Note: the PDK is modified. The flow below ran on IHP SG13G2 with a modified .lib file, in which the cells' delays, pin capacitances and power were randomly rescaled. The results are therefore not those of the original IHP SG13G2. The other PDK files (.lef, .gds, wire RC) are unchanged.

File: src/rtl/vga_pixel_out_stage.sv
//==============================================================================
// Module      : vga_pixel_out_stage
// Description : Final pixel stage before the TinyVGA pins. Applies a
//               frame-stepped brightness fade, reduces colour to 2 bits per
//               channel, keeps sync aligned with the 2-clock pipeline and packs
//               {hsync,B0,G0,R0,vsync,B1,G1,R1} onto vga_out.
//               Optional macro: DITHER_EN (4x4 ordered dither before
//               quantisation; plain truncation when undefined).
// Revision    : 1.0 - initial release
//==============================================================================
`default_nettype none

module vga_pixel_out_stage #(
    parameter int FRAMES_PER_STEP = 2,
    parameter int LEVEL_MAX       = 16
) (
    input  logic        clk,
    input  logic        rst_n,
    input  logic        hsync_in,
    input  logic        vsync_in,
    input  logic        display_on,
    input  logic [9:0]  hpos,
    input  logic [9:0]  vpos,
    input  logic [11:0] rgb_in,
    input  logic        blank_req,
    output logic [7:0]  vga_out,
    output logic [4:0]  level,
    output logic        fade_busy
);

    typedef enum logic [1:0] {
        ST_BLACK    = 2'd0,
        ST_FADE_IN  = 2'd1,
        ST_SHOW     = 2'd2,
        ST_FADE_OUT = 2'd3
    } state_t;

    localparam logic [4:0] c_level_max = 5'(LEVEL_MAX);
    localparam logic [3:0] c_cnt_last  = 4'(FRAMES_PER_STEP - 1);

    state_t      state_q, state_d;
    logic [4:0]  level_q, level_d;
    logic [3:0]  cnt_q, cnt_d;

    logic [3:0]  sc_r_q, sc_g_q, sc_b_q, sc_r_d, sc_g_d, sc_b_d;
    logic        hs1_q, vs1_q, de1_q;
    logic [7:0]  vga_out_q, vga_out_d;

    logic        w_frame_event;
    logic [3:0]  w_cnt_next;
    logic        w_step;

`ifdef DITHER_EN
    logic [1:0]  hp1_q, vp1_q;

    // 4x4 Bayer threshold, row = vpos[1:0], column = hpos[1:0]
    function automatic logic [3:0] bayer(input logic [1:0] row, input logic [1:0] col);
        case ({row, col})
            4'h0: return 4'd0;   4'h1: return 4'd8;   4'h2: return 4'd2;   4'h3: return 4'd10;
            4'h4: return 4'd12;  4'h5: return 4'd4;   4'h6: return 4'd14;  4'h7: return 4'd6;
            4'h8: return 4'd3;   4'h9: return 4'd11;  4'hA: return 4'd1;   4'hB: return 4'd9;
            4'hC: return 4'd15;  4'hD: return 4'd7;   4'hE: return 4'd13;  default: return 4'd5;
        endcase
    endfunction

    // Add a quarter of the threshold, saturate at 15, keep the top two bits
    function automatic logic [1:0] quant(input logic [3:0] sc, input logic [1:0] row,
                                         input logic [1:0] col);
        logic [4:0] sum;
        sum = {1'b0, sc} + 5'(bayer(row, col) >> 2);
        return sum[4] ? 2'b11 : 2'(sum >> 2);
    endfunction
`endif

    assign w_frame_event = (hpos == 10'd0) && (vpos == 10'd0);
    // The counter wraps after reaching the last value, so the first step of a
    // fade comes FRAMES_PER_STEP-1 events after entry and then every
    // FRAMES_PER_STEP events.
    assign w_cnt_next    = (cnt_q == c_cnt_last) ? 4'd0 : cnt_q + 4'd1;
    assign w_step        = (w_cnt_next == c_cnt_last);

    assign level     = level_q;
    assign fade_busy = (state_q == ST_FADE_IN) || (state_q == ST_FADE_OUT);
    assign vga_out   = vga_out_q;

    // Fade FSM next-state: evaluated only on frame events
    always_comb begin
        state_d = state_q;
        level_d = level_q;
        cnt_d   = cnt_q;
        if (w_frame_event) begin
            case (state_q)
                ST_BLACK: begin
                    if (!blank_req) begin
                        state_d = ST_FADE_IN;
                        cnt_d   = 4'd0;
                    end
                end
                ST_FADE_IN: begin
                    if (blank_req) begin
                        state_d = ST_FADE_OUT;
                        cnt_d   = 4'd0;
                    end else if (level_q >= c_level_max) begin
                        state_d = ST_SHOW;
                    end else begin
                        cnt_d = w_cnt_next;
                        if (w_step) begin
                            level_d = level_q + 5'd1;
                            if (level_q + 5'd1 == c_level_max) state_d = ST_SHOW;
                        end
                    end
                end
                ST_SHOW: begin
                    if (blank_req) begin
                        state_d = ST_FADE_OUT;
                        cnt_d   = 4'd0;
                    end
                end
                ST_FADE_OUT: begin
                    if (!blank_req) begin
                        state_d = ST_FADE_IN;
                        cnt_d   = 4'd0;
                    end else if (level_q == 5'd0) begin
                        state_d = ST_BLACK;
                    end else begin
                        cnt_d = w_cnt_next;
                        if (w_step) begin
                            level_d = level_q - 5'd1;
                            if (level_q == 5'd1) state_d = ST_BLACK;
                        end
                    end
                end
                default: state_d = ST_BLACK;
            endcase
        end
    end

    // Stage 1: scale each channel by the pre-update level, (c*level)>>4
    always_comb begin
        sc_r_d = 4'((9'(rgb_in[11:8]) * 9'(level_q)) >> 4);
        sc_g_d = 4'((9'(rgb_in[7:4])  * 9'(level_q)) >> 4);
        sc_b_d = 4'((9'(rgb_in[3:0])  * 9'(level_q)) >> 4);
    end

    // Stage 2: quantise to 2 bits, blank outside active video, pack pin order
    always_comb begin
        logic [1:0] q_r, q_g, q_b;
`ifdef DITHER_EN
        q_r = quant(sc_r_q, vp1_q, hp1_q);
        q_g = quant(sc_g_q, vp1_q, hp1_q);
        q_b = quant(sc_b_q, vp1_q, hp1_q);
`else
        q_r = 2'(sc_r_q >> 2);
        q_g = 2'(sc_g_q >> 2);
        q_b = 2'(sc_b_q >> 2);
`endif
        if (!de1_q) begin
            q_r = 2'b00;
            q_g = 2'b00;
            q_b = 2'b00;
        end
        vga_out_d = {hs1_q, q_b[0], q_g[0], q_r[0], vs1_q, q_b[1], q_g[1], q_r[1]};
    end

    // State, stage-1 and stage-2 registers with synchronous active-low reset
    always_ff @(posedge clk) begin
        if (!rst_n) begin
            state_q   <= ST_BLACK;
            level_q   <= 5'd0;
            cnt_q     <= 4'd0;
            sc_r_q    <= 4'd0;
            sc_g_q    <= 4'd0;
            sc_b_q    <= 4'd0;
            hs1_q     <= 1'b0;
            vs1_q     <= 1'b0;
            de1_q     <= 1'b0;
            vga_out_q <= 8'd0;
`ifdef DITHER_EN
            hp1_q     <= 2'd0;
            vp1_q     <= 2'd0;
`endif
        end else begin
            state_q   <= state_d;
            level_q   <= level_d;
            cnt_q     <= cnt_d;
            sc_r_q    <= sc_r_d;
            sc_g_q    <= sc_g_d;
            sc_b_q    <= sc_b_d;
            hs1_q     <= hsync_in;
            vs1_q     <= vsync_in;
            de1_q     <= display_on;
            vga_out_q <= vga_out_d;
`ifdef DITHER_EN
            hp1_q     <= hpos[1:0];
            vp1_q     <= vpos[1:0];
`endif
        end
    end

endmodule

`default_nettype wire

File: config.mk
export PLATFORM = ihp-sg13g2
export DESIGN_NAME = vga_pixel_out_stage
export DESIGN_NICKNAME = d
export VERILOG_FILES = /design/src/rtl/vga_pixel_out_stage.sv
export SDC_FILE = /design/constraint.sdc
export NUM_CORES = 1
export LEC_CHECK = 0
export ABC_AREA = 1
export BUFFER_PORTS_ARGS = -buffer_cell sg13g2_buf_1
export CORE_ASPECT_RATIO = 1.25
export CORE_MARGIN = 17
export CORE_UTILIZATION = 54
export DETAILED_ROUTE_END_ITERATION = 16
export LIB_FILES = /design/modified/sg13g2_stdcell_typ_1p20V_25C.lib
export PLACE_DENSITY = 0.78
export SYNTH_ARGS = -nofsm -noshare
export SYNTH_HDL_FRONTEND = slang
export SYNTH_SLANG_ARGS = --single-unit
File: constraint.sdc
create_clock -name clk -period 1.6 [get_ports clk]
set_clock_uncertainty 0.1 [all_clocks]
set_input_delay 0.16 -clock clk [delete_from_list [all_inputs] [get_ports clk]]
set_output_delay 0.16 -clock clk [all_outputs]
set_load 0.02 [all_outputs]
File: ihp-sg13g2_excerpts/config.mk
# From ihp-sg13g2/config.mk (excerpt)
# A value set with ?= is a default, which the design's own settings replace.
export DONT_USE_CELLS += \
sg13g2_lgcp_1 \
sg13g2_sighold \
sg13g2_slgcp_1 \
sg13g2_dfrbp_2
export IO_PLACER_V ?= Metal2
export IO_PLACER_H ?= Metal3
export CORE_MARGIN ?= 17.5
export PLACE_DENSITY ?= 0.65
export MIN_ROUTING_LAYER    ?= Metal2
export MAX_ROUTING_LAYER    ?= Metal5
File: ihp-sg13g2_excerpts/tech.lef
# From ihp-sg13g2/lef/sg13g2_tech.lef (excerpt)
LAYER Metal1
  TYPE ROUTING ;
  DIRECTION HORIZONTAL ;
  PITCH 0.42 ;
  WIDTH 0.16 ;
END Metal1
LAYER Metal2
  TYPE ROUTING ;
  DIRECTION VERTICAL ;
  PITCH 0.48 ;
  WIDTH 0.20 ;
END Metal2
LAYER Metal3
  TYPE ROUTING ;
  DIRECTION HORIZONTAL ;
  PITCH 0.42 ;
  WIDTH 0.20 ;
END Metal3
LAYER Metal4
  TYPE ROUTING ;
  DIRECTION VERTICAL ;
  PITCH 0.48 ;
  WIDTH 0.20 ;
END Metal4
LAYER Metal5
  TYPE ROUTING ;
  DIRECTION HORIZONTAL ;
  PITCH 0.42 ;
  WIDTH 0.20 ;
END Metal5
# From ihp-sg13g2/lef/sg13g2_stdcell.lef (excerpt)
SITE CoreSite
  CLASS CORE ;
  SIZE 0.48 BY 3.78 ;
END CoreSite
File: ihp-sg13g2_excerpts/setRC.tcl
# From ihp-sg13g2/setRC.tcl (excerpt)
# kohm/um and pF/um, for estimates until the routed wires are extracted.
set_layer_rc -layer Metal2 -resistance 2.53519E-03 -capacitance 1.69121E-04
set_layer_rc -layer Metal3 -resistance 1.54329E-03 -capacitance 1.82832E-04
set_layer_rc -layer Metal4 -resistance 6.31424E-04 -capacitance 1.66454E-04
set_layer_rc -layer Metal5 -resistance 6.84051E-04 -capacitance 8.57431E-05
set_wire_rc -signal -resistance 2.07259E-03 -capacitance 1.73072E-04
set_wire_rc -clock -resistance 2.48603E-03 -capacitance 1.44812E-04
File: ihp-sg13g2_excerpts/modified/cells.lib
/* modified .lib: these are not the original PDK's values */
/* Excerpt of the modified library that the flow read. It holds, for a selection of cell families,
   the type with the most total area after synthesis (run 1). It also covers part of the worst setup
   path after synthesis (run 1). Delay tables are given for some arcs of that path, cut to the rows
   and columns near its slews and loads. Of an arc's conditions, only those that set its delay on
   the path are kept. Further tables are examples, with their first few index points only.
   Everything else is left out. */
/* /design/modified/sg13g2_stdcell_typ_1p20V_25C.lib (modified) */
library (sg13g2_stdcell_typ_1p20V_25C) {
  delay_model : table_lookup;
  capacitive_load_unit (1,pf);
  leakage_power_unit : "1pW";
  time_unit : "1ns";
  voltage_unit : "1V";
  input_threshold_pct_fall : 50;
  input_threshold_pct_rise : 50;
  nom_voltage : 1.2;
  output_threshold_pct_fall : 50;
  output_threshold_pct_rise : 50;
  slew_lower_threshold_pct_fall : 20;
  slew_lower_threshold_pct_rise : 20;
  slew_upper_threshold_pct_fall : 80;
  slew_upper_threshold_pct_rise : 80;
  power_lut_template (POWER_7x7ds1) {
    variable_1 : input_transition_time;
    variable_2 : total_output_net_capacitance;
  }
  lu_table_template (TIMING_DELAY_7x7ds1) {
    variable_1 : input_net_transition;
    variable_2 : total_output_net_capacitance;
  }
  power_lut_template (passive_POWER_7x1ds1) {
    variable_1 : input_transition_time;
  }
  cell (sg13g2_a21oi_2) {
    area : 14.5152;
    cell_leakage_power : 556.339;
    pin (Y) {
      direction : "output";
      function : "!((A1*A2)+B1)";
      timing () {
        related_pin : "A1";
        timing_sense : negative_unate;
        timing_type : combinational;
        cell_rise (TIMING_DELAY_7x7ds1) {
          index_1 ("0.0186, 0.0966");
          index_2 ("0.001, 0.0468, 0.078");
          values ( \
            "0.0550691, 0.230291, 0.347013", \
            "0.0868143, 0.272052, 0.389367" \
          );
        }
      }
    }
    pin (A1) {
      direction : "input";
      capacitance : 0.00523174;
      rise_capacitance : 0.0051823;
      fall_capacitance : 0.00528116;
    }
    pin (A2) {
      direction : "input";
      capacitance : 0.00547225;
      rise_capacitance : 0.00555422;
      fall_capacitance : 0.00539028;
    }
    pin (B1) {
      direction : "input";
      capacitance : 0.0050761;
      rise_capacitance : 0.00520348;
      fall_capacitance : 0.0049487;
    }
  }
  cell (sg13g2_and2_1) {
    area : 9.072;
    cell_leakage_power : 309.623;
    pin (X) {
      direction : "output";
      function : "(A*B)";
      timing () {
        related_pin : "A";
        timing_sense : positive_unate;
        timing_type : combinational;
        cell_fall (TIMING_DELAY_7x7ds1) {
          index_1 ("0.0186, 0.0966, 0.174, 0.3294");
          index_2 ("0.001, 0.0234");
          values ( \
            "0.0558167, 0.111175", \
            "0.0890381, 0.145777", \
            "0.109744, 0.168069", \
            "0.138763, 0.200711" \
          );
        }
      }
    }
    pin (A) {
      direction : "input";
      capacitance : 0.00236458;
      rise_capacitance : 0.00236626;
      fall_capacitance : 0.00236289;
    }
    pin (B) {
      direction : "input";
      capacitance : 0.00235859;
      rise_capacitance : 0.00240823;
      fall_capacitance : 0.00230895;
    }
  }
  cell (sg13g2_buf_16) {
    area : 45.36;
    cell_leakage_power : 2424.43;
    pin (X) {
      direction : "output";
      function : "A";
      timing () {
        related_pin : "A";
        timing_sense : positive_unate;
        timing_type : combinational;
        cell_rise (TIMING_DELAY_7x7ds1) {
          index_1 ("0.0966, 0.174, 0.3294");
          index_2 ("0.001, 0.3744");
          values ( \
            "0.100163, 0.18059", \
            "0.126288, 0.208873", \
            "0.164279, 0.251419" \
          );
        }
      }
    }
    pin (A) {
      direction : "input";
      capacitance : 0.0190959;
      rise_capacitance : 0.0194161;
      fall_capacitance : 0.0187757;
    }
  }
  cell (sg13g2_dfrbpq_1) {
    area : 48.9888;
    cell_leakage_power : 918.929;
    pin (Q) {
      direction : "output";
      function : "IQ";
      timing () {
        related_pin : "CLK";
        timing_sense : non_unate;
        timing_type : rising_edge;
        cell_rise (TIMING_DELAY_7x7ds1) {
          index_1 ("0.0186, 0.0966");
          index_2 ("0.039, 0.0648, 0.108");
          values ( \
            "0.368172, 0.468071, 0.634235", \
            "0.421356, 0.520758, 0.687031" \
          );
        }
      }
    }
    pin (CLK) {
      direction : "input";
      capacitance : 0.00276968;
      rise_capacitance : 0.00296935;
      fall_capacitance : 0.00253673;
      internal_power () {
        rise_power (passive_POWER_7x1ds1) {
          index_1 ("0.0186, 0.0966");
          values ( \
            "0.010384, 0.0100209" \
          );
        }
      }
    }
    pin (D) {
      direction : "input";
      capacitance : 0.00141962;
      rise_capacitance : 0.00140953;
      fall_capacitance : 0.00142972;
    }
    pin (RESET_B) {
      direction : "input";
      capacitance : 0.00508666;
      rise_capacitance : 0.00509659;
      fall_capacitance : 0.00507838;
    }
    ff (IQ,IQN) {
      clear : "RESET_B'";
      clocked_on : "CLK";
      next_state : "D";
    }
  }
  cell (sg13g2_inv_1) {
    area : 5.4432;
    cell_leakage_power : 155.618;
    pin (Y) {
      direction : "output";
      function : "!(A)";
      internal_power () {
        related_pin : "A";
        rise_power (POWER_7x7ds1) {
          index_1 ("0.0186, 0.0966, 0.174");
          index_2 ("0.001, 0.0234, 0.039");
          values ( \
            "0.000880655, 0.00113247, 0.001129", \
            "0.000880394, 0.000992293, 0.00103676", \
            "0.000986812, 0.000959987, 0.000986847" \
          );
        }
      }
    }
    pin (A) {
      direction : "input";
      capacitance : 0.0029248;
      rise_capacitance : 0.00297758;
      fall_capacitance : 0.00287202;
    }
  }
  cell (sg13g2_inv_2) {
    area : 7.2576;
    pin (Y) {
      direction : "output";
      function : "!(A)";
      timing () {
        related_pin : "A";
        timing_sense : negative_unate;
        timing_type : combinational;
        cell_fall (TIMING_DELAY_7x7ds1) {
          index_1 ("0.0186, 0.0966, 0.174");
          index_2 ("0.001, 0.0468, 0.078");
          values ( \
            "0.0181679, 0.0752502, 0.111464", \
            "0.035929, 0.123111, 0.162792", \
            "0.0451103, 0.158749, 0.205393" \
          );
        }
      }
    }
    pin (A) {
      direction : "input";
      capacitance : 0.00578838;
      rise_capacitance : 0.00589193;
      fall_capacitance : 0.00568482;
    }
  }
  cell (sg13g2_mux2_1) {
    area : 18.144;
    cell_leakage_power : 443.41;
    pin (X) {
      direction : "output";
      function : "(!S*A0)+(S*A1)";
      timing () {
        related_pin : "A0";
        timing_sense : positive_unate;
        timing_type : combinational;
        cell_rise (TIMING_DELAY_7x7ds1) {
          index_1 ("0.0186, 0.0966");
          index_2 ("0.001, 0.0234, 0.039");
          values ( \
            "0.101091, 0.191455, 0.248255", \
            "0.146533, 0.237323, 0.294246" \
          );
        }
      }
    }
    pin (A0) {
      direction : "input";
      capacitance : 0.00250249;
      rise_capacitance : 0.00254071;
      fall_capacitance : 0.00246427;
    }
    pin (A1) {
      direction : "input";
      capacitance : 0.00259615;
      rise_capacitance : 0.00263421;
      fall_capacitance : 0.00255809;
    }
    pin (S) {
      direction : "input";
      capacitance : 0.00454528;
      rise_capacitance : 0.00458693;
      fall_capacitance : 0.00450363;
    }
  }
  cell (sg13g2_nand2_1) {
    area : 7.2576;
    cell_leakage_power : 217.738;
    pin (Y) {
      direction : "output";
      function : "!(A*B)";
      internal_power () {
        related_pin : "B";
        rise_power (POWER_7x7ds1) {
          index_1 ("0.0186, 0.0966, 0.174");
          index_2 ("0.001, 0.0234, 0.039");
          values ( \
            "0.00195651, 0.00210449, 0.00207974", \
            "0.0018035, 0.00196796, 0.00197317", \
            "0.00192019, 0.0019061, 0.00194332" \
          );
        }
      }
    }
    pin (A) {
      direction : "input";
      capacitance : 0.0034054;
      rise_capacitance : 0.00345462;
      fall_capacitance : 0.00335618;
    }
    pin (B) {
      direction : "input";
      capacitance : 0.00351418;
      rise_capacitance : 0.00365332;
      fall_capacitance : 0.00337504;
    }
  }
  cell (sg13g2_nand2_2) {
    area : 10.8864;
    pin (Y) {
      direction : "output";
      function : "!(A*B)";
      timing () {
        related_pin : "A";
        timing_sense : negative_unate;
        timing_type : combinational;
        cell_fall (TIMING_DELAY_7x7ds1) {
          index_1 ("0.0186, 0.0966, 0.174");
          index_2 ("0.001, 0.0468, 0.078");
          values ( \
            "0.0274814, 0.127202, 0.193035", \
            "0.0481776, 0.168186, 0.234819", \
            "0.0598548, 0.203785, 0.274505" \
          );
        }
      }
    }
    pin (A) {
      direction : "input";
      capacitance : 0.00659811;
      rise_capacitance : 0.00670738;
      fall_capacitance : 0.00648886;
    }
    pin (B) {
      direction : "input";
      capacitance : 0.00674149;
      rise_capacitance : 0.00702373;
      fall_capacitance : 0.00645926;
    }
  }
  cell (sg13g2_nor2_2) {
    area : 10.8864;
    cell_leakage_power : 235.523;
    pin (Y) {
      direction : "output";
      function : "!(A+B)";
      timing () {
        related_pin : "A";
        timing_sense : negative_unate;
        timing_type : combinational;
        cell_fall (TIMING_DELAY_7x7ds1) {
          index_1 ("0.0186, 0.0966");
          index_2 ("0.001, 0.0234");
          values ( \
            "0.0333392, 0.0716518", \
            "0.0689348, 0.129672" \
          );
        }
      }
    }
    pin (A) {
      direction : "input";
      capacitance : 0.00493282;
      rise_capacitance : 0.00489396;
      fall_capacitance : 0.00497168;
    }
    pin (B) {
      direction : "input";
      capacitance : 0.00476367;
      rise_capacitance : 0.00488845;
      fall_capacitance : 0.00463888;
    }
  }
  cell (sg13g2_o21ai_1) {
    area : 9.072;
    cell_leakage_power : 176.03;
    pin (Y) {
      direction : "output";
      function : "!((A1+A2)*B1)";
      timing () {
        related_pin : "A1";
        timing_sense : negative_unate;
        timing_type : combinational;
        cell_rise (TIMING_DELAY_7x7ds1) {
          index_1 ("0.0186, 0.0966");
          index_2 ("0.001, 0.0234, 0.039");
          values ( \
            "0.120315, 0.402529, 0.595771", \
            "0.171627, 0.460858, 0.65461" \
          );
        }
      }
    }
    pin (A1) {
      direction : "input";
      capacitance : 0.00397843;
      rise_capacitance : 0.00408773;
      fall_capacitance : 0.00386913;
    }
    pin (A2) {
      direction : "input";
      capacitance : 0.00394191;
      rise_capacitance : 0.0041625;
      fall_capacitance : 0.00372132;
    }
    pin (B1) {
      direction : "input";
      capacitance : 0.00378736;
      rise_capacitance : 0.00389355;
      fall_capacitance : 0.00368118;
    }
  }
  cell (sg13g2_or4_1) {
    area : 14.5152;
    cell_leakage_power : 311.514;
    pin (X) {
      direction : "output";
      function : "(A+B+C+D)";
      timing () {
        related_pin : "A";
        timing_sense : positive_unate;
        timing_type : combinational;
        cell_rise (TIMING_DELAY_7x7ds1) {
          index_1 ("0.0186, 0.0966");
          index_2 ("0.001, 0.0234");
          values ( \
            "0.0668745, 0.135819", \
            "0.109524, 0.178317" \
          );
        }
      }
    }
    pin (A) {
      direction : "input";
      capacitance : 0.00279488;
      rise_capacitance : 0.0028091;
      fall_capacitance : 0.00278065;
    }
    pin (B) {
      direction : "input";
      capacitance : 0.00269692;
      rise_capacitance : 0.00273483;
      fall_capacitance : 0.00265902;
    }
    pin (C) {
      direction : "input";
      capacitance : 0.00266154;
      rise_capacitance : 0.0027166;
      fall_capacitance : 0.00260649;
    }
    pin (D) {
      direction : "input";
      capacitance : 0.00257287;
      rise_capacitance : 0.0026855;
      fall_capacitance : 0.00246025;
    }
  }
  cell (sg13g2_tiehi) {
    area : 7.2576;
    cell_leakage_power : 170.134;
    pin (L_HI) {
      direction : "output";
      function : "1";
    }
  }
  cell (sg13g2_xor2_1) {
    area : 14.5152;
    cell_leakage_power : 491.613;
    pin (X) {
      direction : "output";
      function : "(A^B)";
      timing () {
        related_pin : "B";
        timing_sense : positive_unate;
        timing_type : combinational;
        when : "!A";
        cell_fall (TIMING_DELAY_7x7ds1) {
          index_1 ("0.0186, 0.0966");
          index_2 ("0.001, 0.0234");
          values ( \
            "0.0858224, 0.150389", \
            "0.118909, 0.185006" \
          );
        }
      }
    }
    pin (A) {
      direction : "input";
      capacitance : 0.0063198;
      rise_capacitance : 0.00639502;
      fall_capacitance : 0.00624457;
    }
    pin (B) {
      direction : "input";
      capacitance : 0.00564917;
      rise_capacitance : 0.00573845;
      fall_capacitance : 0.0055599;
    }
  }
}
Results with the modified .lib:
---- Word-level counts from Yosys, hierarchy flattened ----
Cells that the tools add are included.
word-level totals
  word-level logic and storage cells ...... 76
  register bits ........................... 34
  output and inout port bits .............. 14
  bits of input ports ..................... 38
operators by class
  add/sub/neg operators ................... 3
  multiplexer cells ....................... 26
  magnitude comparators ................... 1
  reduce and logical (&&, ||, !) cells .... 11
  equality and inequality tests ........... 21
  multipliers ............................. 3
operators by type and width
  cell                                                                    count
  5-bit two-way mux                                                       6
  4-bit two-way mux                                                       7
  4-bit by 5-bit multiplier with 8-bit output                             3
  10-bit logical NOT                                                      2
  2-bit two-way mux                                                       10
  2-bit != test (second input constant)                                   8
  4-bit one-hot mux with 4 select lines                                   1
  5-bit one-hot mux with 2 select lines                                   1
  4-bit by 1-bit equality test with 1-bit output (second input constant)  2
  4-bit by 2-bit != test with 1-bit output (second input constant)        2
  4-bit by 3-bit != test with 1-bit output (second input constant)        2
  2-bit one-hot mux with 4 select lines                                   1
  8-bit AND reduction                                                     1
  7-bit AND reduction                                                     1
  3-bit != test (second input constant)                                   2
  5-bit by 1-bit adder with 5-bit output (second input constant)          1
  5-bit by 1-bit equality test with 1-bit output (second input constant)  1
  5-bit equality test (second input constant)                             1
  5-bit >= comparator (second input constant)                             1
  5-bit logical NOT                                                       1
  5-bit AND reduction                                                     1
  5-bit by 1-bit subtractor with 5-bit output (second input constant)     1
  4-bit by 1-bit adder with 4-bit output (second input constant)          1
  2-bit equality test (second input constant)                             2
  other kinds (6)                                                         6

---- Logic depth before layout (Yosys ltp) ----
Gate-level depths: netlist (run 1).
  depth after elaboration ................. 7
  gate-level depth with buffers ........... 19
  gate-level depth less buffers ........... 18

---- Least setup slack after synthesis (run 1) ----
OpenSTA, ideal clock, no wires.
  path type ............................... flip-flop to flip-flop
  start point ............................. register level_q[1] (netlist: level[1])
  end point ............................... register sc_b_q[3]
  data arrival time ....................... 1461 ps
  path slack .............................. -126 ps
  period minus slack after synthesis ...... 1726 ps
  setup time .............................. 165 ps
  cell stages (with the launch flop) ...... 16
  path buffers ............................ 1
  cell sequence ........................... dfrbpq_1 -> buf_16 -> nand2_2 -> nand2_1 -> nand3_1 -> and2_1 -> xor2_1 -> nand2b_2 -> nand2_2 -> inv_2 -> nand2_2 -> nand2_2 -> nand2_2 -> nand2b_1 -> inv_1 -> nor2_2
on the way
  longest elaborated chain between the ends .. 1
ends and longest elaborated chain
  what                                         RTL line  source
  from (decl)                                  42        logic [4:0] level_q, level_d;
  from (signal assigned)                       184       level_q <= level_d;
  4-bit by 5-bit multiplier with 8-bit output  142       sc_b_d = 4'((9'(rgb_in[3:0]) * 9'(level_q)) >> 4);
  to (signal assigned)                         173       sc_b_q <= 4'd0;
  to (signal assigned)                         188       sc_b_q <= sc_b_d;
  to (decl)                                    45        logic [3:0] sc_r_q, sc_g_q, sc_b_q, sc_r_d, sc_g_d, sc_b_d;
Every way passes these cells.
A chain may end at the register's enable or synchronous reset.

---- Worst setup path after layout (run 1) ----
  start point ............................. register level_q[2] (netlist: level[2])
  end point ............................... register sc_g_q[3]
on the way
  longest elaborated chain between the ends .. 1
ends and longest elaborated chain
  what                                         RTL line  source
  4-bit by 5-bit multiplier with 8-bit output  141       sc_g_d = 4'((9'(rgb_in[7:4]) * 9'(level_q)) >> 4);
  to (signal assigned)                         187       sc_g_q <= sc_g_d;
  to (decl)                                    45
Every way passes these cells.

---- Use of the excerpt's cells after synthesis (run 1) ----
cells by type
  cell type         count  total area (µm²)
  dfrbpq_1          28     1371.7
  nand2_1           113    820.1
  nand2_2           54     587.9
  inv_1             69     375.6
  xor2_1            16     232.2
  buf_16            3      136.1
  a21oi_2           8      116.1
  nor2_2            10     108.9
  inv_2             11     79.8
  and2_1            8      72.6
  or4_1             3      43.5
  o21ai_1           4      36.3
  mux2_1            1      18.1
  tiehi             1      7.3
  other types (18)  154    1609.3
  all cells         483    5615.5

---- Slew, load and delay along the worst setup path after synthesis (run 1) ----
OpenSTA, ideal clock, no wires.
launch
  path type ............................... flip-flop to flip-flop
  launch clock arrival .................... 0.0000 ns
arcs
  cell type  pins    edge in and out  slew at the input (ns)  output load (pF)  arc delay (ns)  arrival at the output (ns)
  dfrbpq_1   CLK->Q  rise->rise       0.0000                  0.0463            0.3839          0.3839
  buf_16     A->X    rise->rise       0.2710                  0.0475            0.1606          0.5445
  nand2_2    A->Y    rise->fall       0.0399                  0.0151            0.0655          0.6100
  nand2_1    A->Y    fall->rise       0.0589                  0.0037            0.0421          0.6521
  nand3_1    C->Y    rise->fall       0.0342                  0.0122            0.1292          0.7813
  and2_1     A->X    fall->fall       0.1233                  0.0102            0.1197          0.9010
  xor2_1     B->X    fall->fall       0.0438                  0.0060            0.1110          1.0120
  nand2b_2   A_N->Y  fall->fall       0.0717                  0.0133            0.1367          1.1487
  nand2_2    B->Y    fall->rise       0.0626                  0.0059            0.0460          1.1946
  inv_2      A->Y    rise->fall       0.0335                  0.0065            0.0291          1.2237
  nand2_2    A->Y    fall->rise       0.0197                  0.0067            0.0287          1.2524
  nand2_2    A->Y    rise->fall       0.0300                  0.0098            0.0504          1.3028
  nand2_2    A->Y    fall->rise       0.0429                  0.0037            0.0303          1.3331
  nand2b_1   B->Y    rise->fall       0.0309                  0.0029            0.0491          1.3822
  inv_1      A->Y    fall->rise       0.0336                  0.0049            0.0380          1.4202
  nor2_2     A->Y    rise->fall       0.0325                  0.0014            0.0405          1.4607
at the end point
  data arrival time ....................... 1.4607 ns
  data required time ...................... 1.3348 ns
  path slack .............................. -0.1259 ns

Results with the modified .lib:
==> reports/metrics.cfg, run 1 <==
[routing]
post-route-drc-count=0
drt-vias-per-instance=4.86
count_of_antenna_violating_nets_left_after_detailed_routing=0
totalWireLength_um=10200
wire_per_inst_um=15.6
routed-via-count=3190
metal2_length_um=6240
drt_pass1_iterations=4
detailedRoute.firstIterationViolations=170
metal4_wl_um=311
metal3RoutedLength_um=3690

[pwr]
clock_power_share=0.217
power.share.sequential=0.730
p_leak_uw=0.579
switching_share=0.171
power.internal_uw=1010
p_sw_uw=209
max-vdd-ir-drop_v=0.00331
powerDensity_nw_per_um2=175
comb_power_share=0.054

[worst_setup_path]
total_buffers_and_inverters_traversed_by_the_critical_path=2
data_required_time_of_the_worst_path_ns=1.55
element_type_at_the_critical_path_end=flop
critical_path.cell_chain=buf_8 -> buf_2 -> nand2_2 -> xnor2_1 -> xnor2_1 -> xor2_1 -> nand2b_1 -> nand2_2 -> nand3_1 -> nand3_1 -> nand2_1 -> nor2_2
worstPathMaxFanout=5
worst_path_largest_cell_delay_ns=0.34
timing_worst_setup_path_type=reg2reg
critical_path.slowest_cell=dfrbpq_2
timing.critical_path.arrival_ns=1.72
worstSetupStartpointType=flop
crit_family=simple AND/OR/NAND/NOR gates

[timing]
grt_setup_unrepaired=yes
slew_headroom=0.879
postLayoutSetupSlackWorst_ns=-0.174
max_slew_vio_count=0
fanout_violations=0
min_period_ns=1.77
timing.final.setup_violations=17
whs_ns=0.108
finalCritPeriodShare=1.11
timing_worst_slew_pin_value_ns=0.304
fmax_mhz=564
final_number_of_hold_violating_endpoints=0

[synthesis]
yosysWarnings=1
synth.yosys.seq_area_share=0.244
synthesis.instances=483
synth.top_cells.by_area=dfrbpq_1 24%, nand2_1 15%, nand2_2 10%, nand3_1 8.6%, inv_1 6.7%
synth_top_area_cell=dfrbpq_1
ys.flop_type=dfrbpq_1
syn_avg_cell_area_sq_um=11.6
synth_cell_types=32
synth_seq_cells=28
synthDominantCellAreaShare=0.244
syn-cell-area_sq_um=5620

[cts]
worstSkewPairLatency_ns=0.22
cts_tree=done
clock_buffers_created_by_tritoncts=5
clk_pin_slew_worst_setup_hold_paths_ns=0.06
numClockSinks=28
clock_tree.htree_level_count=2
clockBufferDepth=2
clock-root-buffer=buf_4

[run_status]
violations=negative setup slack
status=finished with violations

[global_route]
global_route_wire_length_before_repair_um=17400
metal4_demand_to_capacity_share_in_global_routing=0.00129
grt_overflow_total=0
antenna_found_initial=0
global_route.usage.metal2=0.231
track_usage=0.0792
groute.layer.metal3.usage=0.102
grt.busiest_layer=Metal2
grt_pass1_vias=3067
grt_max_degree=9

[floorplan]
placementRows=29
start_util=0.565
well_tap_count=0
top_level_ports=52
die_width_um=125
core_area_sq_um=9940
die_y_um=148
die_area_sq_um=18500

[layout]
layout.cells.most_common=buf_1
final_layout_size_suffix_gt1_frac=0.215
layout_common_cells=130 x buf_1, 100 x nand2_1, 67 x nand2_2, 66 x inv_1, 53 x nand3_1
areaGrowthSynthToFinish_pct=24.3
antenna_diode_count=0
layout_net_count=693
multi_input_combinational_cell_area_sq_um=3600
final.fill_count=530
final-seq-area_sq_um=1380

[placed_design]
gpl.final_weighted_congestion=0.600
dp_hpwl_um=8290
pre_cts_ws_ns=-0.166
io_buffer_count=51

[worst_hold_path]
min_path_type=in2reg

[flow_run]
drv_cap=0

## cells by family after synthesis
group                     synth area share
muxes                              0.00323
xor gates and xnor gates            0.0724
other                              0.00129
DFF                                  0.244
and+or+nand+nor                      0.492
buffers and inverters                0.124
AOI/OAI and AO/OA                   0.0623
## metal layers
layer / share of wire / vias to the layer above
Metal3: 0.36 / 70
Metal1: - / 1829
Metal4: 0.030 / 0
Metal2: 0.61 / 1291
Metal5: 0 / -
## what timing repair did
item,CTS,global route
setup buffers,12,8
hold buffers,3,0
hold endpoints to repair,3,0
resized for setup,17,10
pin swaps,20,22
setup endpoints to repair,17,17
## tightest hold or removal path, stage by stage
cell	delay, ns
buf_1	0.14
nand2_1	0.07
inv_1	0.03
## power groups by stage
stage          registers (uW)  clock network, uW  logic [uW]
2_1_floorplan             906                  0        20.5
3_5_place_dp              905                  0        60.7
3_3_place_gp              905                  0        59.0
4_1_cts                   890                276        64.7
6_report                  890                264        65.8
5_1_grt                   888                305        74.8
## stage by stage
step / power [uW] / instances / instance area (sq um) / setup TNS [ns] / utilization
3_5_place_dp: 966 / 627 / 6590 / -1.42 / 0.663
3_3_place_gp: 964 / 627 / 6590 / -0.815 / 0.663
5_1_grt: 1270 / 656 / 6980 / -4.27 / 0.702
4_1_cts: 1230 / 648 / 6880 / -1.37 / 0.692
6_report: 1220 / 656 / 6980 / -2.24 / 0.702
2_1_floorplan: 927 / 510 / 5830 / -0.0346 / -
## synthesized netlist by cell type, types with 2 or more instances
| library cell | count |
|---|---|
| nor4_2 | 3 |
| nand2b_1 | 21 |
| a21oi_1 | 7 |
| nand2_2 | 54 |
| buf_2 | 4 |
| nand3_1 | 53 |
| xor2_1 | 16 |
| and2_1 | 8 |
| nand4_1 | 8 |
| or4_1 | 3 |
| nand3b_1 | 3 |
| nor2_1 | 11 |
| buf_8 | 2 |
| nor3_1 | 2 |
| inv_2 | 11 |
| buf_16 | 3 |
| a21o_1 | 8 |
| nand2_1 | 113 |
| o21ai_1 | 4 |
| inv_1 | 69 |
| a22oi_1 | 3 |
| dfrbpq_1 | 28 |
| nor2b_1 | 8 |
| nor2_2 | 10 |
| a21oi_2 | 8 |
| nand2b_2 | 6 |
| xnor2_1 | 12 |
## registers in the layout (all words and copies together) (netlist names), 2 cells and up
register  count
sc_r_q        2
vga_out       8
level         5
state_q       2
sc_g_q        2
sc_b_q        2
cnt_q         4
## worst paths after layout
kind                                    to  startpoint  slack (ns)  depth (start not counted)
worst max-delay path             sc_g_q[3]    level[2]       -0.17                         12
worst min-delay path            state_q[1]       rst_n        0.11                          3
worst max register to register   sc_g_q[3]    level[2]       -0.17                         12
worst min register to register  vga_out[7]       hs1_q        0.25                          2
## area by class of cell
cell class / count / area share
repair buffers: 149 / 0.177
clock buffers: 8 / 0.0135
multi-input cells: 363 / 0.516
inverters: 80 / 0.0665
tie cells: 28 / 0.0291
flip-flops and latches: 28 / 0.198
Power figures use the tool's default switching activity.
==> inputs of run 2 (changes only) <==
REMOVE_ABC_BUFFERS = 1   (was not set)
Results with the modified .lib:
==> run 2 against run 1 <==
Against the previous run: the flow still finishes with violations (negative setup slack); cell count increased by 0.46%; non-clock buffer count up 6; via count increased by 5.3%; clock-buffer cell count down 3; worst hold slack got worse by 0.098 ns; die area unchanged; wire length increased by 11%; sequential cell count is the same; global-route usage rose by 0.53 points; clock power is 11% lower; sequential power is essentially flat; critical path type unchanged; critical endpoint is now sc_b_q[2]; largest power group unchanged.
==> reports/metrics.cfg, run 2 (synthesized netlist as in run 1, its figures left out) <==
[run_status]
status=finished with violations
violations=negative setup slack

[timing]
slew_headroom=0.876  ; -0.00268
max_slew_vio_count=0  ; unchanged
fanout_violations=0  ; unchanged
grt_setup_unrepaired=yes
whs_ns=0.00968  ; -0.0979 ns
timing.final.setup_violations=16  ; -1
postLayoutSetupSlackWorst_ns=-0.156  ; +0.0181 ns
finalCritPeriodShare=1.10  ; -0.0113
fmax_mhz=570  ; +1.0%
final_number_of_hold_violating_endpoints=0  ; unchanged
fin_setup_tns_ns=-1.66  ; +0.584 ns
timing_worst_slew_pin_value_ns=0.311  ; +0.00671 ns
min_period_ns=1.76  ; -0.0181 ns

[pwr]
total_power_uw=1190  ; -2.4%
p_leak_uw=0.555  ; -4.1%
comb_power_share=0.054  ; about the same
power.internal_uw=994  ; -1.6%
clock_power_share=0.197  ; -0.020
power.share.sequential=0.748  ; +0.018
powerDensity_nw_per_um2=166  ; -5.1%
p_sw_uw=197  ; -6.1%
max-vdd-ir-drop_v=0.00325  ; -1.7%
switching_share=0.165  ; -0.00645

[worst_setup_path]
setup.reg_to_reg.worst_slack_ns=-0.16  ; +0.02 ns
worst_r2r_path_depth=17  ; +5
data_required_time_of_the_worst_path_ns=1.55  ; about the same
worstPathMaxFanout=8  ; +3
worstSetupStartpointType=flop
worst_r2r_src=level[2]
cp-startpoint=level[2]
timing_worst_setup_path_type=reg2reg
timing.critical_path.arrival_ns=1.70  ; -0.02 ns
element_type_at_the_critical_path_end=flop

[placed_design]
dpl.cell_count=627  ; unchanged
gpl.final_weighted_congestion=0.514  ; -14%
placedInstanceArea_sq_um=6590  ; about the same
io_buffer_count=51  ; unchanged
dp_hpwl_um=9050  ; +9.1%

[routing]
drt_pass1_iterations=4  ; unchanged
totalWireLength_um=11400  ; +11%
wire_per_inst_um=17.3  ; +11%
post-route-drc-count=0  ; unchanged
drt-vias-per-instance=5.10  ; +4.8%
detailedRoute.firstIterationViolations=214  ; +26%
count_of_antenna_violating_nets_left_after_detailed_routing=0  ; unchanged
routed-via-count=3360  ; +5.3%

[floorplan]
die_area_sq_um=18500  ; unchanged
die_y_um=148  ; unchanged
die_width_um=125  ; unchanged
top_level_ports=52  ; unchanged
start_util=0.565  ; unchanged
well_tap_count=0  ; unchanged
core_area_sq_um=9940  ; unchanged
placementRows=29  ; unchanged

[cts]
clock-root-buffer=buf_4
numClockSinks=28  ; unchanged
clock_tree.htree_level_count=2  ; unchanged
worstSkewPairLatency_ns=0.21  ; about the same
cts_tree=done
clock_buffers_created_by_tritoncts=5  ; unchanged
clockBufferDepth=2  ; unchanged
clk_pin_slew_worst_setup_hold_paths_ns=0.06  ; about the same

[layout]
final_area_sq_um=7180  ; +2.8%
final.fill_count=505  ; -4.7%
antenna_diode_count=0  ; unchanged
final_layout_size_suffix_gt1_frac=0.250  ; +0.0354
largest_reg_flops=8  ; unchanged
areaGrowthSynthToFinish_pct=27.8
layout_common_cells=131 x buf_1, 90 x nand2_1, 77 x nand2_2, 62 x inv_1, 53 x nand3_1
stdcell_count=659  ; +0.46%
layout_net_count=699  ; +0.87%
layout.cells.most_common=buf_1

[global_route]
global_route_wire_length_before_repair_um=18400  ; +5.6%
track_usage=0.0844  ; +0.00526
grt_pass1_vias=3096  ; +0.95%
antenna_found_initial=0  ; unchanged
grt_overflow_total=0  ; unchanged
grt_max_degree=9  ; unchanged

[worst_hold_path]
hold_path_startpoint=vsync_in
hold_path_depth=3  ; unchanged
min_path_type=in2reg

[flow_run]
drv_cap=0  ; unchanged

run 2: path summary, 6_finish.rpt:
| kind | endpoint |
|---|---|
| worst max-delay path | sc_b_q[2] |
| worst min-delay path | vs1_q |
| worst max register to register | sc_b_q[2] |
| worst min register to register | vga_out[7] |
run 2: metal layers:
| metal | vias to the layer above | GRT usage | wire length, um | part of all wire |
|---|---|---|---|---|
| Metal5 | - | 0 | 10 | 0.00088 |
| Metal4 | 2 | 0.00129 | 542 | 0.048 |
| Metal3 | 102 | 0.0972 | 3580 | 0.31 |
| Metal2 | 1413 | 0.262 | 7260 | 0.64 |
| Metal1 | 1843 | - | - | - |
run 2: layout make-up:
type | count | area [sq um] | area share
Inverter | 80 | 486 | 0.0677
Sequential cell | 28 | 1380 | 0.193
Timing Repair Buffer | 155 | 1370 | 0.191
Clock buffer | 5 | 72.6 | 0.0101
Tie cell | 28 | 203 | 0.0283
Multi-Input combinational cell | 363 | 3660 | 0.510
run 2: stage by stage:
| step | util | setup slack, ns |
|---|---|---|
| after global placement | 0.662 | -0.104 |
| final | 0.722 | -0.156 |
| after CTS | 0.693 | -0.134 |
| after detailed placement | 0.662 | -0.197 |
| after global routing | 0.722 | -0.313 |
| after floorplan | - | -0.410 |
run 2: repair_timing:
| item | in CTS | in global routing |
|---|---|---|
| hold buffers | 0 | 1 |
| setup buffers | 9 | 18 |
| gates resized for setup | 35 | 28 |
| pin swaps | 18 | 25 |
| endpoints found under the hold margin | 0 | 1 |
| cloned | 0 | 0 |
| setup endpoints to repair | 17 | 17 |
run 2: worst max-delay path, cell delays in order (launching register included):
cell,delay [ns]
dfrbpq_2,0.30
buf_8,0.12
buf_8,0.08
nand2_2,0.05
inv_4,0.04
a21oi_2,0.12
nand3_1,0.19
nand2_2,0.08
nand2_2,0.06
nand2_2,0.04
nand2_2,0.07
nand2_2,0.04
inv_2,0.03
nand2_2,0.03
nand2_2,0.06
nand3_1,0.05
nand2_1,0.06
nor2_2,0.08
run 2: power groups by stage:
stage               Clock (uW)  Combinational (uW)  Sequential [uW]
finish                     235                64.5              891
global route               273                72.8              889
CTS                        243                61.6              891
floorplan                    0                16.5              906
detailed placement           0                60.8              905
global placement             0                59.2              905
==> inputs of run 3 (changes only) <==
HOLD_SLACK_MARGIN = 0.15   (was not set)
Results with the modified .lib:
==> run 3 against run 2 <==
Against the previous run: largest power group unchanged; register-to-register slack barely moved; sequential cell count stayed put; total power up 0.41%; sequential share of layout area fell by 0.13 points; clock power about the same; setup slack worse by 0.0083 ns; clock-buffer cell count is the same; cell count grew 0.46%; critical path type unchanged; combinational power rose by 5.1%; the flow still finishes with violations (negative setup slack); highest routed layer is now Metal4.
==> reports/metrics.cfg, run 3 (synthesized netlist as in run 1, its figures left out) <==
[timing]
fanout_violations=0  ; unchanged
timing_worst_slew_pin_value_ns=0.299  ; -0.0122 ns
max_slew_vio_count=0  ; unchanged
final_number_of_hold_violating_endpoints=0  ; unchanged
timing.final.setup_violations=16  ; unchanged
grt_setup_unrepaired=yes
fmax_mhz=567  ; -0.47%
finalCritPeriodShare=1.10  ; +0.00516
slew_headroom=0.881  ; +0.00488
postLayoutSetupSlackWorst_ns=-0.164  ; -0.00826 ns
min_period_ns=1.76  ; +0.00826 ns

[placed_design]
gpl.final_weighted_congestion=0.514  ; unchanged
placedInstanceArea_sq_um=6590  ; unchanged
io_buffer_count=51  ; unchanged
dpl.cell_count=627  ; unchanged
dp_hpwl_um=9050  ; unchanged

[pwr]
power.internal_uw=997  ; +0.28%
powerDensity_nw_per_um2=166  ; -0.27%
power.share.sequential=0.745  ; -0.003
max-vdd-ir-drop_v=0.00330  ; +1.5%
p_leak_uw=0.549  ; -1.1%
comb_power_share=0.057  ; +0.003
p_sw_uw=199  ; +1.1%
clock_power_share=0.198  ; about the same
switching_share=0.166  ; +0.00111

[worst_setup_path]
total_buffers_and_inverters_traversed_by_the_critical_path=4  ; unchanged
most_used_cell_cp=nand2_2
critical_path.cell_chain=buf_8 -> buf_8 -> nand2_2 -> inv_4 -> a21oi_2 -> nand3_1 -> nand2_2 -> nand2_2 -> nand2_2 -> nand2_2 -> nand2_2 -> inv_2 -> nand2_2 -> nand2_2 -> nand3_1 -> nand2_1 -> nor2_2
worst_r2r_path_depth=17  ; unchanged
worst_r2r_src=level[2]
critical_path.slowest_cell=dfrbpq_2
element_type_at_the_critical_path_end=flop
setup.reg_to_reg.worst_slack_ns=-0.16  ; about the same
cp_depth=17  ; unchanged
timing.critical_path.arrival_ns=1.71  ; about the same
worstSetupStartpointType=flop
timing_worst_setup_path_type=reg2reg
data_required_time_of_the_worst_path_ns=1.55  ; about the same
cp-startpoint=level[2]
crit_family=simple AND/OR/NAND/NOR gates
worst_path_largest_cell_delay_ns=0.31  ; about the same
worstPathMaxFanout=8  ; unchanged

[layout]
largest_reg_flops=8  ; unchanged
stdcell_count=662  ; +0.46%
final.fill_count=499  ; -1.2%
antenna_diode_count=0  ; unchanged
areaGrowthSynthToFinish_pct=28.7
final_layout_size_suffix_gt1_frac=0.249  ; -0.00113
final_area_sq_um=7230  ; +0.68%
layout_net_count=702  ; +0.43%
layout_common_cells=131 x buf_1, 90 x nand2_1, 77 x nand2_2, 62 x inv_1, 53 x nand3_1
layout.cells.most_common=buf_1

[cts]
numClockSinks=28  ; unchanged
worstSkewPairLatency_ns=0.22  ; about the same
cts_tree=done
clock-root-buffer=buf_4
clockBufferDepth=2  ; unchanged
clk_pin_slew_worst_setup_hold_paths_ns=0.06  ; about the same
clock_buffers_created_by_tritoncts=5  ; unchanged
clock_tree.htree_level_count=2  ; unchanged

[floorplan]
die_y_um=148  ; unchanged
die_area_sq_um=18500  ; unchanged
start_util=0.565  ; unchanged
placementRows=29  ; unchanged
core_area_sq_um=9940  ; unchanged
well_tap_count=0  ; unchanged
top_level_ports=52  ; unchanged
die_width_um=125  ; unchanged

[global_route]
global_route_wire_length_before_repair_um=18400  ; +0.16%
antenna_found_initial=0  ; unchanged
grt_max_degree=9  ; unchanged
grt_overflow_total=0  ; unchanged
grt_pass1_vias=3100  ; +0.13%
track_usage=0.0846  ; +0.000166

[run_status]
violations=negative setup slack
status=finished with violations

[routing]
count_of_antenna_violating_nets_left_after_detailed_routing=0  ; unchanged
post-route-drc-count=0  ; unchanged
drt-vias-per-instance=5.09  ; -0.16%
detailedRoute.firstIterationViolations=215  ; +0.47%
wire_per_inst_um=17.3  ; about the same
totalWireLength_um=11400  ; +0.48%
metal4_wl_um=574  ; +5.9%
drt_pass1_iterations=4  ; unchanged
metal2_length_um=7270  ; +0.15%
routed-via-count=3370  ; +0.30%
metal3RoutedLength_um=3600  ; +0.59%

[worst_hold_path]
hold_path_depth=2  ; -1
hold_path_startpoint=hs1_q
min_path_type=reg2reg

[flow_run]
drv_cap=0  ; unchanged

[run 3: changes by cell type in the layout (fill, tap and decap cells not counted)]
cell           before  now
dlygate4sd3_1       1    4
[run 3: power by group through the flow]
stage                     sequential, uW  combinational, uW  clock (uW)
after global placement               905               59.2           0
after detailed placement             905               60.8           0
after floorplan                      906               16.5           0
final                                891               67.8         237
after CTS                            891               66.1         243
after global routing                 890               76.3         273
[run 3: worst paths after layout]
path                              endpoint
worst max-delay path             sc_b_q[2]
worst min-delay path            vga_out[7]
worst max register to register   sc_b_q[2]
worst min register to register  vga_out[7]
[run 3: worst reg2reg max path: cells and delay by family (launching register included)]
kind	cells	stage delay, ns
AO/OA/AOI/OAI	1	0.12
flip-flops	1	0.31
AND/OR/NAND/NOR	12	0.81
buffers and inverters	4	0.27
[run 3: final cells by class]
cell class / instances / area, sq um / area share
Sequential cell: 28 / 1380 / 0.192
Timing Repair Buffer: 158 / 1420 / 0.197
Clock buffer: 5 / 72.6 / 0.0100
Multi-Input combinational cell: 363 / 3660 / 0.506
Tie cell: 28 / 203 / 0.0281
Inverter: 80 / 486 / 0.0673
[run 3: repair_timing]
item                                   4_1_cts  5_1_grt
hold buffers                                 4        0
endpoints found under the hold margin        5        0
gates resized for setup                     35       28
gates cloned                                 0        0
setup endpoints to repair                   17       17
pin swaps                                   18       25
setup buffers                                9       18
[run 3: routing by layer]
layer / up-vias / track usage / share of wire
Metal2: 1412 / 0.263 / 0.64
Metal5: - / 0 / 0
Metal4: 0 / 0.00129 / 0.050
Metal3: 108 / 0.0970 / 0.31
Metal1: 1850 / - / -
[run 3: stage by stage]
| stage | worst slack [ns] | utilization | hold WS, ns | power [uW] | setup TNS [ns] |
|---|---|---|---|---|---|
| 4_1_cts | -0.134 | 0.700 | 0.258 | 1200 | -1.27 |
| 6_report | -0.164 | 0.727 | 0.257 | 1200 | -1.69 |
| 3_5_place_dp | -0.197 | 0.662 | 0.232 | 966 | -1.62 |
| 5_1_grt | -0.313 | 0.727 | 0.277 | 1240 | -3.71 |
| 2_1_floorplan | -0.410 | - | 0.155 | 922 | -4.07 |
| 3_3_place_gp | -0.104 | 0.662 | 0.230 | 964 | -0.613 |
